$ cat src/rtl/branch_resolve_queue.sv
// In-order queue of in-flight branch predictions; pops the oldest entry on resolve and emits
// a registered train/mispredict packet plus flush/redirect. BRANCH_RESOLVE_QUEUE_STATS_EN adds counters.
module branch_resolve_queue #(
  parameter int DEPTH  = 4,
  parameter int PC_W   = 32,
  parameter int SUM_W  = 9,
  parameter int HIST_W = 16,
  parameter int THETA  = 44
) (
  input  logic                    clk,
  input  logic                    rst,
  input  logic                    pred_valid,
  output logic                    pred_ready,
  input  logic [PC_W-1:0]         pred_pc,
  input  logic                    pred_taken,
  input  logic [PC_W-1:0]         pred_target,
  input  logic [SUM_W-1:0]        pred_sum,
  input  logic [HIST_W-1:0]       pred_ghr,
  input  logic                    res_valid,
  input  logic                    res_is_branch,
  input  logic                    res_taken,
  input  logic [PC_W-1:0]         res_target,
  output logic                    upd_valid,
  output logic [PC_W-1:0]         upd_pc,
  output logic                    upd_taken,
  output logic [PC_W-1:0]         upd_target,
  output logic [HIST_W-1:0]       upd_ghr,
  output logic                    upd_train,
  output logic                    upd_mispredict,
  output logic                    flush,
  output logic [PC_W-1:0]         redirect_pc,
  output logic [HIST_W-1:0]       recover_ghr,
  output logic [$clog2(DEPTH):0]  count,
  output logic                    underflow_err,
  output logic [15:0]             stat_branches,
  output logic [15:0]             stat_mispredicts
);
  localparam int AW = $clog2(DEPTH);

  typedef struct packed {
    logic [PC_W-1:0]   pc;
    logic              taken;
    logic [PC_W-1:0]   target;
    logic [SUM_W-1:0]  sum;
    logic [HIST_W-1:0] ghr;
  } entry_t;

  entry_t         mem_q [DEPTH];
  logic [AW:0]    head_q, head_d, tail_q, tail_d;
  logic           empty, full, pop, push;
  entry_t         head_e;
  logic           eff_taken, dir_wrong, mispredict, train;
  logic [SUM_W:0] sum_ext, sum_abs;

  // Occupancy comes from the wrap-bit pointers, so pred_ready depends on registered state only.
  assign count      = tail_q - head_q;
  assign empty      = (count == '0);
  assign full       = (count == (AW+1)'(DEPTH));
  assign pred_ready = !full;
  assign pop        = res_valid && !empty;
  assign head_e     = mem_q[head_q[AW-1:0]];

  // NOTE: every signal written here gets a value on every path first, so no latch is inferred.
  always_comb begin
    eff_taken  = res_is_branch && res_taken;
    dir_wrong  = (eff_taken != head_e.taken);
    mispredict = res_is_branch ? (dir_wrong || (res_taken && (res_target != head_e.target)))
                               : head_e.taken;
    sum_ext    = {head_e.sum[SUM_W-1], head_e.sum};
    sum_abs    = sum_ext[SUM_W] ? -sum_ext : sum_ext;
    train      = res_is_branch && (dir_wrong || (sum_abs <= (SUM_W+1)'(THETA)));
    push       = pred_valid && pred_ready && !(pop && mispredict);
    head_d     = head_q;
    tail_d     = tail_q;
    if (pop)  head_d = head_q + (AW+1)'(1);
    if (push) tail_d = tail_q + (AW+1)'(1);
    if (pop && mispredict) begin
      head_d = '0;
      tail_d = '0;
    end
  end

  // NOTE: sequential state is assigned with non-blocking (<=) so all registers update together.
  always_ff @(posedge clk or posedge rst) begin
    if (rst) begin
      head_q <= '0;
      tail_q <= '0;
    end else begin
      head_q <= head_d;
      tail_q <= tail_d;
    end
  end

  // NOTE: the storage array is deliberately not reset; pointers alone define which entries are live.
  always_ff @(posedge clk) begin
    if (push) begin
      mem_q[tail_q[AW-1:0]] <= '{pc: pred_pc, taken: pred_taken, target: pred_target,
                                 sum: pred_sum, ghr: pred_ghr};
    end
  end

  always_ff @(posedge clk or posedge rst) begin
    if (rst) begin
      upd_valid      <= 1'b0;
      upd_pc         <= '0;
      upd_taken      <= 1'b0;
      upd_target     <= '0;
      upd_ghr        <= '0;
      upd_train      <= 1'b0;
      upd_mispredict <= 1'b0;
      flush          <= 1'b0;
      redirect_pc    <= '0;
      recover_ghr    <= '0;
      underflow_err  <= 1'b0;
    end else begin
      upd_valid      <= pop;
      upd_train      <= pop && train;
      upd_mispredict <= pop && mispredict;
      flush          <= pop && mispredict;
      underflow_err  <= underflow_err || (res_valid && empty);
      if (pop) begin
        upd_pc      <= head_e.pc;
        upd_taken   <= eff_taken;
        upd_target  <= res_target;
        upd_ghr     <= head_e.ghr;
        redirect_pc <= eff_taken ? res_target : head_e.pc + PC_W'(4);
        recover_ghr <= {head_e.ghr[HIST_W-2:0], eff_taken};
      end
    end
  end

`ifdef BRANCH_RESOLVE_QUEUE_STATS_EN
  always_ff @(posedge clk or posedge rst) begin
    if (rst) begin
      stat_branches    <= '0;
      stat_mispredicts <= '0;
    end else if (pop) begin
      if (res_is_branch && (stat_branches != 16'hFFFF)) stat_branches <= stat_branches + 16'd1;
      if (mispredict && (stat_mispredicts != 16'hFFFF)) stat_mispredicts <= stat_mispredicts + 16'd1;
    end
  end
`else
  assign stat_branches    = '0;
  assign stat_mispredicts = '0;
`endif

endmodule
$ cat config.mk
export PLATFORM = ihp-sg13g2
export DESIGN_NAME = branch_resolve_queue
export DESIGN_NICKNAME = d
export VERILOG_FILES = /design/src/rtl/branch_resolve_queue.sv
export SDC_FILE = /design/constraint.sdc
export NUM_CORES = 1
export LEC_CHECK = 0
export BUFFER_PORTS_ARGS = -buffer_cell sg13g2_buf_2
export CAP_MARGIN = 40
export CORE_UTILIZATION = 50
export DETAILED_ROUTE_END_ITERATION = 7
export GPL_ROUTABILITY_DRIVEN = 1
export PLACE_DENSITY = 0.83
export SLEW_MARGIN = 0
export SYNTH_ARGS = -nofsm -noshare
export SYNTH_HDL_FRONTEND = slang
export SYNTH_SLANG_ARGS = --single-unit
$ cat constraint.sdc
create_clock -name clk -period 2.2 [get_ports clk]
set_input_delay 0.11 -clock clk [delete_from_list [all_inputs] [get_ports clk]]
set_output_delay 0.11 -clock clk [all_outputs]
set_load 0.005 [all_outputs]
==> reports/results.txt, run 1 <==
Max Freq: 459 MHz
Layout cell share with drive strength beyond 1: 19.9%
CTS Buf Count: 78
Fin nets: 2513
Synthesis-to-layout area growth: 29.3%
Core Area: 79400 sq um
Violated checks: fanout limit
Max-fanout violation count: 1
Die W: 319 um
Metal2 track demand over resource: 27.6%
Peak supply drop: 9.57 mV
GR peak layer: Metal2
Post-DP HPWL: 65.8 mm
Total Routing Usage GR: 11.0%
Root buf cell: buf_16
# diodes: 0
Critical path fanouts, max: 8
Final clock skew: 0.0131 ns
Final Hold Vio Count: 0
CTS tree: done
DR iter-0 viols: 740
Slowest CP cell: mux4_1
CTS Buffer Depth: 3
Synth area leaders: dfrbpq_1, mux2_1, mux4_1
Drt first pass iters: 5
Hold slack: 0.0543 ns
Crit-path cells: buf_8 > buf_2 > mux4_1 > xnor2_1 > nand4_1 > nor4_2 > nand3_1 > buf_4 > a21oi_2 > buf_8 > buf_1 > buf_1 > mux2_1
Netlist cell types: 34
Outcome: finished with violations
Post-synth top area share: 58.6%
First-pass GRT wire length: 128 mm
Number of max-cap violations: 0
GR Layer Usage Metal3: 17.0%
Synthesized area per cell: 27.5 sq um
Vias in the first global route: 15600
Critical path arrival: 2.37 ns
WS Path Type: register to register
Period utilisation layout: 99.0%
Final Max Slew Viols: 0
ANT nets after route: 0
Vias: 14500
Cell family with most CP delay: buffers and inverters
Cell Rows: 74
WP buf/inv: 6
Total Power: 40.1 mW
Hold Path Class: input pin to register
Primary FF master, synth: dfrbpq_1
H-tree levels: 4
DRC errors left: 0
Final wirelength: 88.6 mm
Count leader, synth: dfrbpq_1
Core Util, Final: 65.9%
RSZ-0062 raised after global routing: yes
Sequential share of the synthesized area: 58.6%
Clock sinks: 483
Metal4 usage: 0.556%
Tap cells: 0
Area leader, netlist: dfrbpq_1
Crit start category: register
Largest net degree at the start of global routing: 17
Worst-Margin Slew: 0.422 ns
Req. time, crit path: 2.40 ns
Synth warnings: 1
Max stage delay on crit path: 0.24 ns
Yosys reg bits: 483
Post-Synthesis Cells: 1468
Post-detailed-route wirelength per cell: 37.1 um
Die area: 102000 sq um
Setup_tns: 0 ns
Clock-pin slew on the worst setup and hold paths: 0.02 ns
Commonest cells post-synth: dfrbpq_1, mux2_1, mux4_1
# setup viols final: 0
Number of top-level pins: 298
Initial antenna violation count: 0
Vias per cell: 6.09
Skew-Pair Late Insertion Delay: 0.32 ns
Fill count: 3251
Endpoint class of the critical path: register
Initial Utilization: 50.9%
Die height: 319 um
Post-synthesis cell area: 40400 sq um
Leakage: 2210 nW
Min Clock Period, post-route: 2.18 ns
Power Density: 768 nW/um^2
I/O Buffers: 265
Gpl congestion: 0.522
Remaining Overflow, GRT: 0
Slew margin rel.: 83.2%
registers in the layout, summed over array words and instances, names as in the netlist, 3 cells and up:
register	cells
mem_q	360
head_q	3
upd_pc	32
redirect_pc	32
upd_ghr	16
tail_q	3
upd_target	32
path summary, 6_finish.rpt:
check                                     from        endpoint  slack [ns]  depth (start not counted)
worst max register to register       head_q[0]    mem_q[1][15]        0.02                         13
worst min register to register   underflow_err   underflow_err        0.28                          1
min in group asynchronous                  rst      upd_pc[31]        0.15                          2
worst max-delay path                 head_q[0]    mem_q[1][15]        0.02                         13
worst min-delay path            res_target[12]  upd_target[12]        0.05                          2
max in group asynchronous                  rst  upd_target[13]        1.30                          5
per-stage QoR:
stage	instances	setup slack [ns]	cell area, sq um
after floorplan	1858	0.471	43200
after global placement	2180	-0.0533	46100
after detailed placement	2180	-0.0802	46100
after CTS	2371	-0.00561	51700
after global routing	2387	-0.0817	52300
final	2387	0.0220	52300
layer usage:
| metal | vias up | wire (um) |
|---|---|---|
| Metal3 | 332 | 37900 |
| Metal2 | 6997 | 47500 |
| Metal4 | 6 | 3130 |
| Metal1 | 7210 | - |
| Metal5 | - | 63 |
where the power goes:
group	internal, mW	total, mW	switching (mW)
clock network	5.41	8.09	2.68
registers	18.0	19.8	1.77
logic	7.40	12.3	4.85
cells by family (layout without fill, tap and decap cells):
logic type	Yosys count	count (layout)	share of synthesized area [%]
AO/OA/AOI/OAI	93	93	2.31
XOR/XNOR	70	70	2.51
buffers and inverters	164	693	5.61
flip-flops	483	483	58.6
multiplexers	526	526	28.0
other	2	392	0.0359
AND/OR/NAND/NOR	130	130	2.97
placed cells by master (no fill, tap or decap), types with 13 or more instances in the layout:
cell type,count
mux2_1,437
dfrbpq_1,481
buf_4,13
a21o_1,18
nor2_1,20
a21oi_1,31
xnor2_1,48
nand3_1,18
buf_2,297
buf_8,47
mux4_1,89
tielo,32
nand4_1,19
tiehi,360
xor2_1,22
o21ai_1,39
nand2_1,33
buf_16,103
dlygate4sd3_1,101
buf_1,123
what timing repair did:
| action | in CTS | in global routing |
|---|---|---|
| pin swaps | 5 | 8 |
| setup buffers | 9 | 15 |
| endpoints found under the setup margin | 308 | 328 |
| hold endpoints to repair | 351 | 1 |
| hold buffers | 100 | 1 |
| resized for setup | 16 | 45 |
final cells by class:
type	count	area (sq um)	area share [%]
multi-input cells	819	14500	27.7
clock buffers	82	3720	7.12
inverters	9	50.8	0.0972
flip-flops and latches	483	23700	45.3
tie cells	392	2840	5.44
repair buffers	602	7490	14.3
Power figures use the tool's default switching activity.
==> run 2, diff against run 1 <==
--- a/config.mk
+++ b/config.mk
@@ -7,10 +7,10 @@
 export LEC_CHECK = 0
 export BUFFER_PORTS_ARGS = -buffer_cell sg13g2_buf_2
 export CAP_MARGIN = 40
-export CORE_UTILIZATION = 50
+export CORE_UTILIZATION = 34
 export DETAILED_ROUTE_END_ITERATION = 7
 export GPL_ROUTABILITY_DRIVEN = 1
-export PLACE_DENSITY = 0.83
+export PLACE_DENSITY = 0.62
 export SLEW_MARGIN = 0
 export SYNTH_ARGS = -nofsm -noshare
 export SYNTH_HDL_FRONTEND = slang
==> run 2 against run 1 <==
Net effect: the run still ends with fanout limit unresolved; die area increased by 41%; combinational power increased by 5%; wire length decreased by 0.14%; setup slack improved by 0.074 ns; via count decreased by 4.6%; sequential cell count unchanged; cell count increased by 1.9%; global-route usage decreased by 3.1 points; first-iteration DRC count decreased by 25%; total power increased by 1.3%; critical endpoint is now mem_q[3][77].
==> reports/results.txt, run 2 (synthesis results as in run 1) <==
Peak supply drop: 21.0 mV
Sw Ratio: 22.9%
Number of top-level pins: 298
Leakage: 4460 nW
Outcome: finished with violations
Int Pwr: 31.3 mW
Register share of total power: 48.3%
Core Area: 117000 sq um
Number of max-cap violations: 0
Worst-Margin Slew: 0.413 ns
H-tree levels: 4
CTS Buf Count: 78
Core Util, Final: 45.8%
Commonest cells after routing, fill and taps aside: dfrbpq_1, mux2_1, tiehi
Setup_tns: 0 ns
Skew-Pair Late Insertion Delay: 0.33 ns
Synthesis-to-layout area growth: 32.8%
I/O Buffers: 265
Period utilisation layout: 95.6%
Hold Path Class: input pin to register
CTS Buffer Depth: 3
Fin nets: 2558
Die area: 144000 sq um
Largest register FFs: 360
DR iter-0 viols: 557
Slew margin rel.: 83.5%
Hold slack: 0.0642 ns
Max-fanout violation count: 1
Drt first pass iters: 4
# diodes: 0
Initial antenna violation count: 3
Power Density: 758 nW/um^2
Cell Rows: 90
Clock power frac: 20.0%
Root buf cell: buf_16
Max Freq: 475 MHz
Clock-pin slew on the worst setup and hold paths: 0.02 ns
Post-DP HPWL: 69.3 mm
RSZ-0062 raised after global routing: yes
Clock sinks: 483
Layout cell share with drive strength beyond 1: 20.1%
Critical path arrival: 2.31 ns
Vias: 13900
Die height: 380 um
Final Hold Vio Count: 0
WS Path Type: register to register
Violated checks: fanout limit
Vias in the first global route: 15700
DRC errors left: 0
Critical path fanouts, max: 8
Req. time, crit path: 2.41 ns
Fill count: 6398
Most common cell after layout, fill and taps aside: dfrbpq_1
First-pass GRT wire length: 128 mm
Post-Layout Cell Count: 2432
Tap cells: 0
Crit start category: register
Min Clock Period, post-route: 2.10 ns
Initial Utilization: 34.5%
Remaining Overflow, GRT: 0
Dpl cells: 2190
Post-detailed-route wirelength per cell: 36.4 um
CTS tree: done
Die W: 380 um
Net switching power: 9.32 mW
Gpl congestion: 0.506
Final wirelength: 88.4 mm
ANT nets after route: 0
Final Max Slew Viols: 0
Endpoint class of the critical path: register
Total Routing Usage GR: 7.89%
Largest net degree at the start of global routing: 17
# setup viols final: 0
Final clock skew: 0.00970 ns
Vias per cell: 5.70
Combinational fraction of design power: 31.7%
run 2: cell types whose count changed in the layout (fill, tap and decap cells not counted), moves of 2 or more:
cell / previous run / this run
buf_16: 103 / 130
buf_4: 13 / 11
buf_2: 297 / 294
buf_1: 123 / 132
buf_8: 47 / 41
dlygate4sd3_1: 101 / 121
run 2: layer usage:
metal   GRT usage, %  routed length, um  up-vias
Metal2          17.8              44800     6451
Metal1             -                  -     7308
Metal5             0                 42        -
Metal3          14.0              42900      102
Metal4             0                715        8
run 2: power by group through the flow:
stage          Combinational (mW)  Clock (mW)  Sequential, mW
2_1_floorplan                8.54           0            19.1
3_3_place_gp                 12.1           0            19.6
3_5_place_dp                 12.2           0            19.7
4_1_cts                      12.5        8.21            19.7
5_1_grt                      13.9        8.53            20.0
6_report                     12.9        8.14            19.6
run 2: worst paths after layout:
kind	endpoint	startpoint	depth (start not counted)	slack (ns)
worst max register to register	mem_q[3][77]	head_q[0]	13	0.1
min in group asynchronous	upd_ghr[7]	rst	3	0.24
max in group asynchronous	upd_pc[23]	rst	5	1.36
worst min-delay path	upd_target[2]	res_target[2]	2	0.06
worst max-delay path	mem_q[3][77]	head_q[0]	13	0.1
worst min register to register	redirect_pc[12]	redirect_pc[12]	2	0.30
run 2: metrics by stage:
step	total power, mW	area, sq um	setup slack [ns]
finish	40.7	53700	0.0958
global route	42.4	53700	-0.0630
CTS	40.3	52400	0.00344
detailed placement	31.9	46700	-0.0940
global placement	31.7	46700	-0.0784
floorplan	27.6	43200	0.471
run 2: area by class of cell:
cell class	count	area, sq um	area share, %
multi-input cells	819	14500	27.0
inverters	9	50.8	0.0947
tie cells	392	2840	5.30
clock buffers	82	3720	6.93
flip-flops and latches	483	23700	44.1
repair buffers	647	8910	16.6
run 2: timing repair:
action	CTS	global route
pin swaps	1	6
hold buffers	121	0
setup buffers	0	40
endpoints found under the hold margin	396	0
gates resized for setup	8	69
endpoints found under the setup margin	283	334
run 2: worst max-delay path, cell delays in order (launching register included):
cell	delay (ns)
dfrbpq_2	0.21
buf_16	0.10
buf_8	0.11
mux4_1	0.24
xnor2_1	0.15
nand4_1	0.15
nor4_1	0.22
nand3_1	0.12
buf_4	0.11
a21oi_2	0.10
buf_8	0.13
buf_16	0.09
buf_16	0.08
mux2_1	0.15
==> run 3, diff against run 2 <==
--- a/config.mk
+++ b/config.mk
@@ -5,12 +5,13 @@
 export SDC_FILE = /design/constraint.sdc
 export NUM_CORES = 1
 export LEC_CHECK = 0
+export ABC_AREA = 1
 export BUFFER_PORTS_ARGS = -buffer_cell sg13g2_buf_2
 export CAP_MARGIN = 40
 export CORE_UTILIZATION = 34
 export DETAILED_ROUTE_END_ITERATION = 7
 export GPL_ROUTABILITY_DRIVEN = 1
-export PLACE_DENSITY = 0.62
+export PLACE_DENSITY = 0.63
 export SLEW_MARGIN = 0
 export SYNTH_ARGS = -nofsm -noshare
 export SYNTH_HDL_FRONTEND = slang
==> run 3 against run 2 <==
Net effect: the run ends with fanout limit, setup timing unresolved; largest cell class unchanged; design area increased by 9.7%; total power increased by 4.1%; utilization increased by 4.7 points.
==> reports/results.txt, run 3 <==
Min Clock Period, post-route: 2.49 ns
Power Density: 719 nW/um^2
# setup viols final: 377
Hold Path Class: input pin to register
Fin nets: 3568
I/O Buffers: 265
Core Area: 116000 sq um
Initial antenna violation count: 0
Tap cells: 0
Final clock skew: 0.00957 ns
Remaining Overflow, GRT: 0
Root buf cell: buf_16
Skew-Pair Late Insertion Delay: 0.33 ns
Crit-path cells: buf_8 > buf_4 > buf_1 > o21ai_1 > a21oi_1 > a221oi_1 > xnor2_1 > nand4_1 > nor4_1 > nand4_1 > buf_4 > nand2_2 > buf_2 > nand2_2 > buf_16 > buf_16 > buf_8 > o21ai_1
RSZ-0062 raised after global routing: yes
Synth warnings: 1
Vias: 19000
Post-Layout Cell Count: 3442
Dpl cells: 3251
Largest net degree at the start of global routing: 17
Crit start category: register
Final wirelength: 100 mm
H-tree levels: 4
Total Routing Usage GR: 8.92%
WL Metal3: 48.7 mm
Violated checks: fanout limit, setup timing
Vias per cell: 5.51
ANT nets after route: 0
Req. time, crit path: 2.39 ns
Gpl congestion: 0.568
Endpoint class of the critical path: register
Max Freq: 402 MHz
Commonest cells post-synth: o21ai_1, dfrbpq_1, nand2_1
# diodes: 0
Fill count: 6381
Post-synth top area share: 59.3%
Max stage delay on crit path: 0.24 ns
Synth area leaders: dfrbpq_1, o21ai_1, nand2_1
Vias in the first global route: 19500
CTS Buf Count: 78
Commonest cells after routing, fill and taps aside: o21ai_1, dfrbpq_1, nand2_1
Drt first pass iters: 5
Clock-pin slew on the worst setup and hold paths: 0.02 ns
CTS Buffer Depth: 3
Hold slack: 0.0365 ns
Slowest CP cell: dfrbpq_2
Clock sinks: 483
Design area: 58900 sq um
Primary FF master, synth: dfrbpq_1
Top Metal Used: Metal5
Layout cell share with drive strength beyond 1: 22.1%
Die height: 378 um
Critical path fanouts, max: 8
Total Power: 42.3 mW
Max-fanout violation count: 1
Post-detailed-route wirelength per cell: 29.1 um
Die area: 143000 sq um
DR iter-0 viols: 932
Netlist cell types: 34
Post-synthesis cell area: 39900 sq um
Metal4 wire len: 2.01 mm
Period utilisation layout: 113%
Worst-Margin Slew: 0.425 ns
Most common cell after layout, fill and taps aside: o21ai_1
Post-DP HPWL: 77.2 mm
Number of max-cap violations: 0
Metal2 Wirelength: 49.5 mm
Final worst setup slack: -0.289 ns
Leakage: 4120 nW
WS Path Type: register to register
Post-Synthesis Cells: 2393
Critical path arrival: 2.68 ns
WP buf/inv: 8
Yosys reg bits: 483
Slew margin rel.: 83.0%
Sequential share of the synthesized area: 59.3%
Number of top-level pins: 298
Largest register FFs: 360
Post-DP Area: 48000 sq um
Initial Utilization: 34.3%
Outcome: finished with violations
Final Hold Vio Count: 0
Die W: 378 um
Cell family with most CP delay: buffers and inverters
CTS tree: done
Synthesis-to-layout area growth: 47.6%
Area leader, netlist: dfrbpq_1
Peak supply drop: 20.0 mV
Final Max Slew Viols: 0
Synthesized area per cell: 16.7 sq um
Count leader, synth: o21ai_1
First-pass GRT wire length: 146 mm
Place WS: -0.515 ns
Cell Rows: 90
DRC errors left: 0
-- run 3: logic make-up after synthesis --
logic type	count (synthesis)	synth area share (%)
compound gates	746	18.1
simple gates	689	13.5
flops	483	59.3
buf+inv	434	7.61
xor+xnor	33	1.20
mux	6	0.273
other cells	2	0.0364
-- run 3: where the power goes --
| group | internal, mW | total (mW) | switching, mW |
|---|---|---|---|
| clock | 5.41 | 8.16 | 2.75 |
| sequential | 17.5 | 19.0 | 1.51 |
| combinational | 8.10 | 15.2 | 7.08 |
-- run 3: path summary, 6_finish.rpt --
path,from,to,slack [ns],cells after the start
max,head_q[0],mem_q[3][83],-0.29,18
min,pred_pc[23],mem_q[1][81],0.04,3
max reg2reg,head_q[0],mem_q[3][83],-0.29,18
min reg2reg,mem_q[1][18],mem_q[1][18],0.28,2
max in group asynchronous,rst,upd_pc[14],1.38,5
min in group asynchronous,rst,upd_pc[1],0.13,2
-- run 3: per-layer routing --
layer,track usage (%),vias to the layer above
Metal1,-,10000
Metal2,19.9,8647
Metal3,15.9,289
Metal4,0.144,2
Metal5,0,-
-- run 3: worst min-delay path: stages --
cell	delay [ns]
buf_2	0.06
inv_1	0.09
o21ai_1	0.08
-- run 3: repair_timing --
item / 4_1_cts / 5_1_grt
hold endpoints to repair: 139 / 0
hold buffers: 47 / 0
setup buffers: 58 / 88
resized for setup: 393 / 159
pin swaps: 27 / 32
endpoints found under the setup margin: 380 / 416
-- run 3: cell type report --
class / instances / area, sq um / area share (%)
repair buffers: 801 / 13900 / 23.6
inverters: 210 / 1170 / 1.99
multi-input cells: 1474 / 13600 / 23.0
clock buffers: 82 / 3720 / 6.32
flip-flops and latches: 483 / 23700 / 40.2
tie cells: 392 / 2840 / 4.83
-- run 3: stage by stage --
stage	setup TNS [ns]	util [%]
2_1_floorplan	-0.103	-
3_3_place_gp	-109.35	41.2
6_report	-81.65	50.6
5_1_grt	-139.94	50.6
4_1_cts	-44.01	49.5
3_5_place_dp	-136.39	41.2
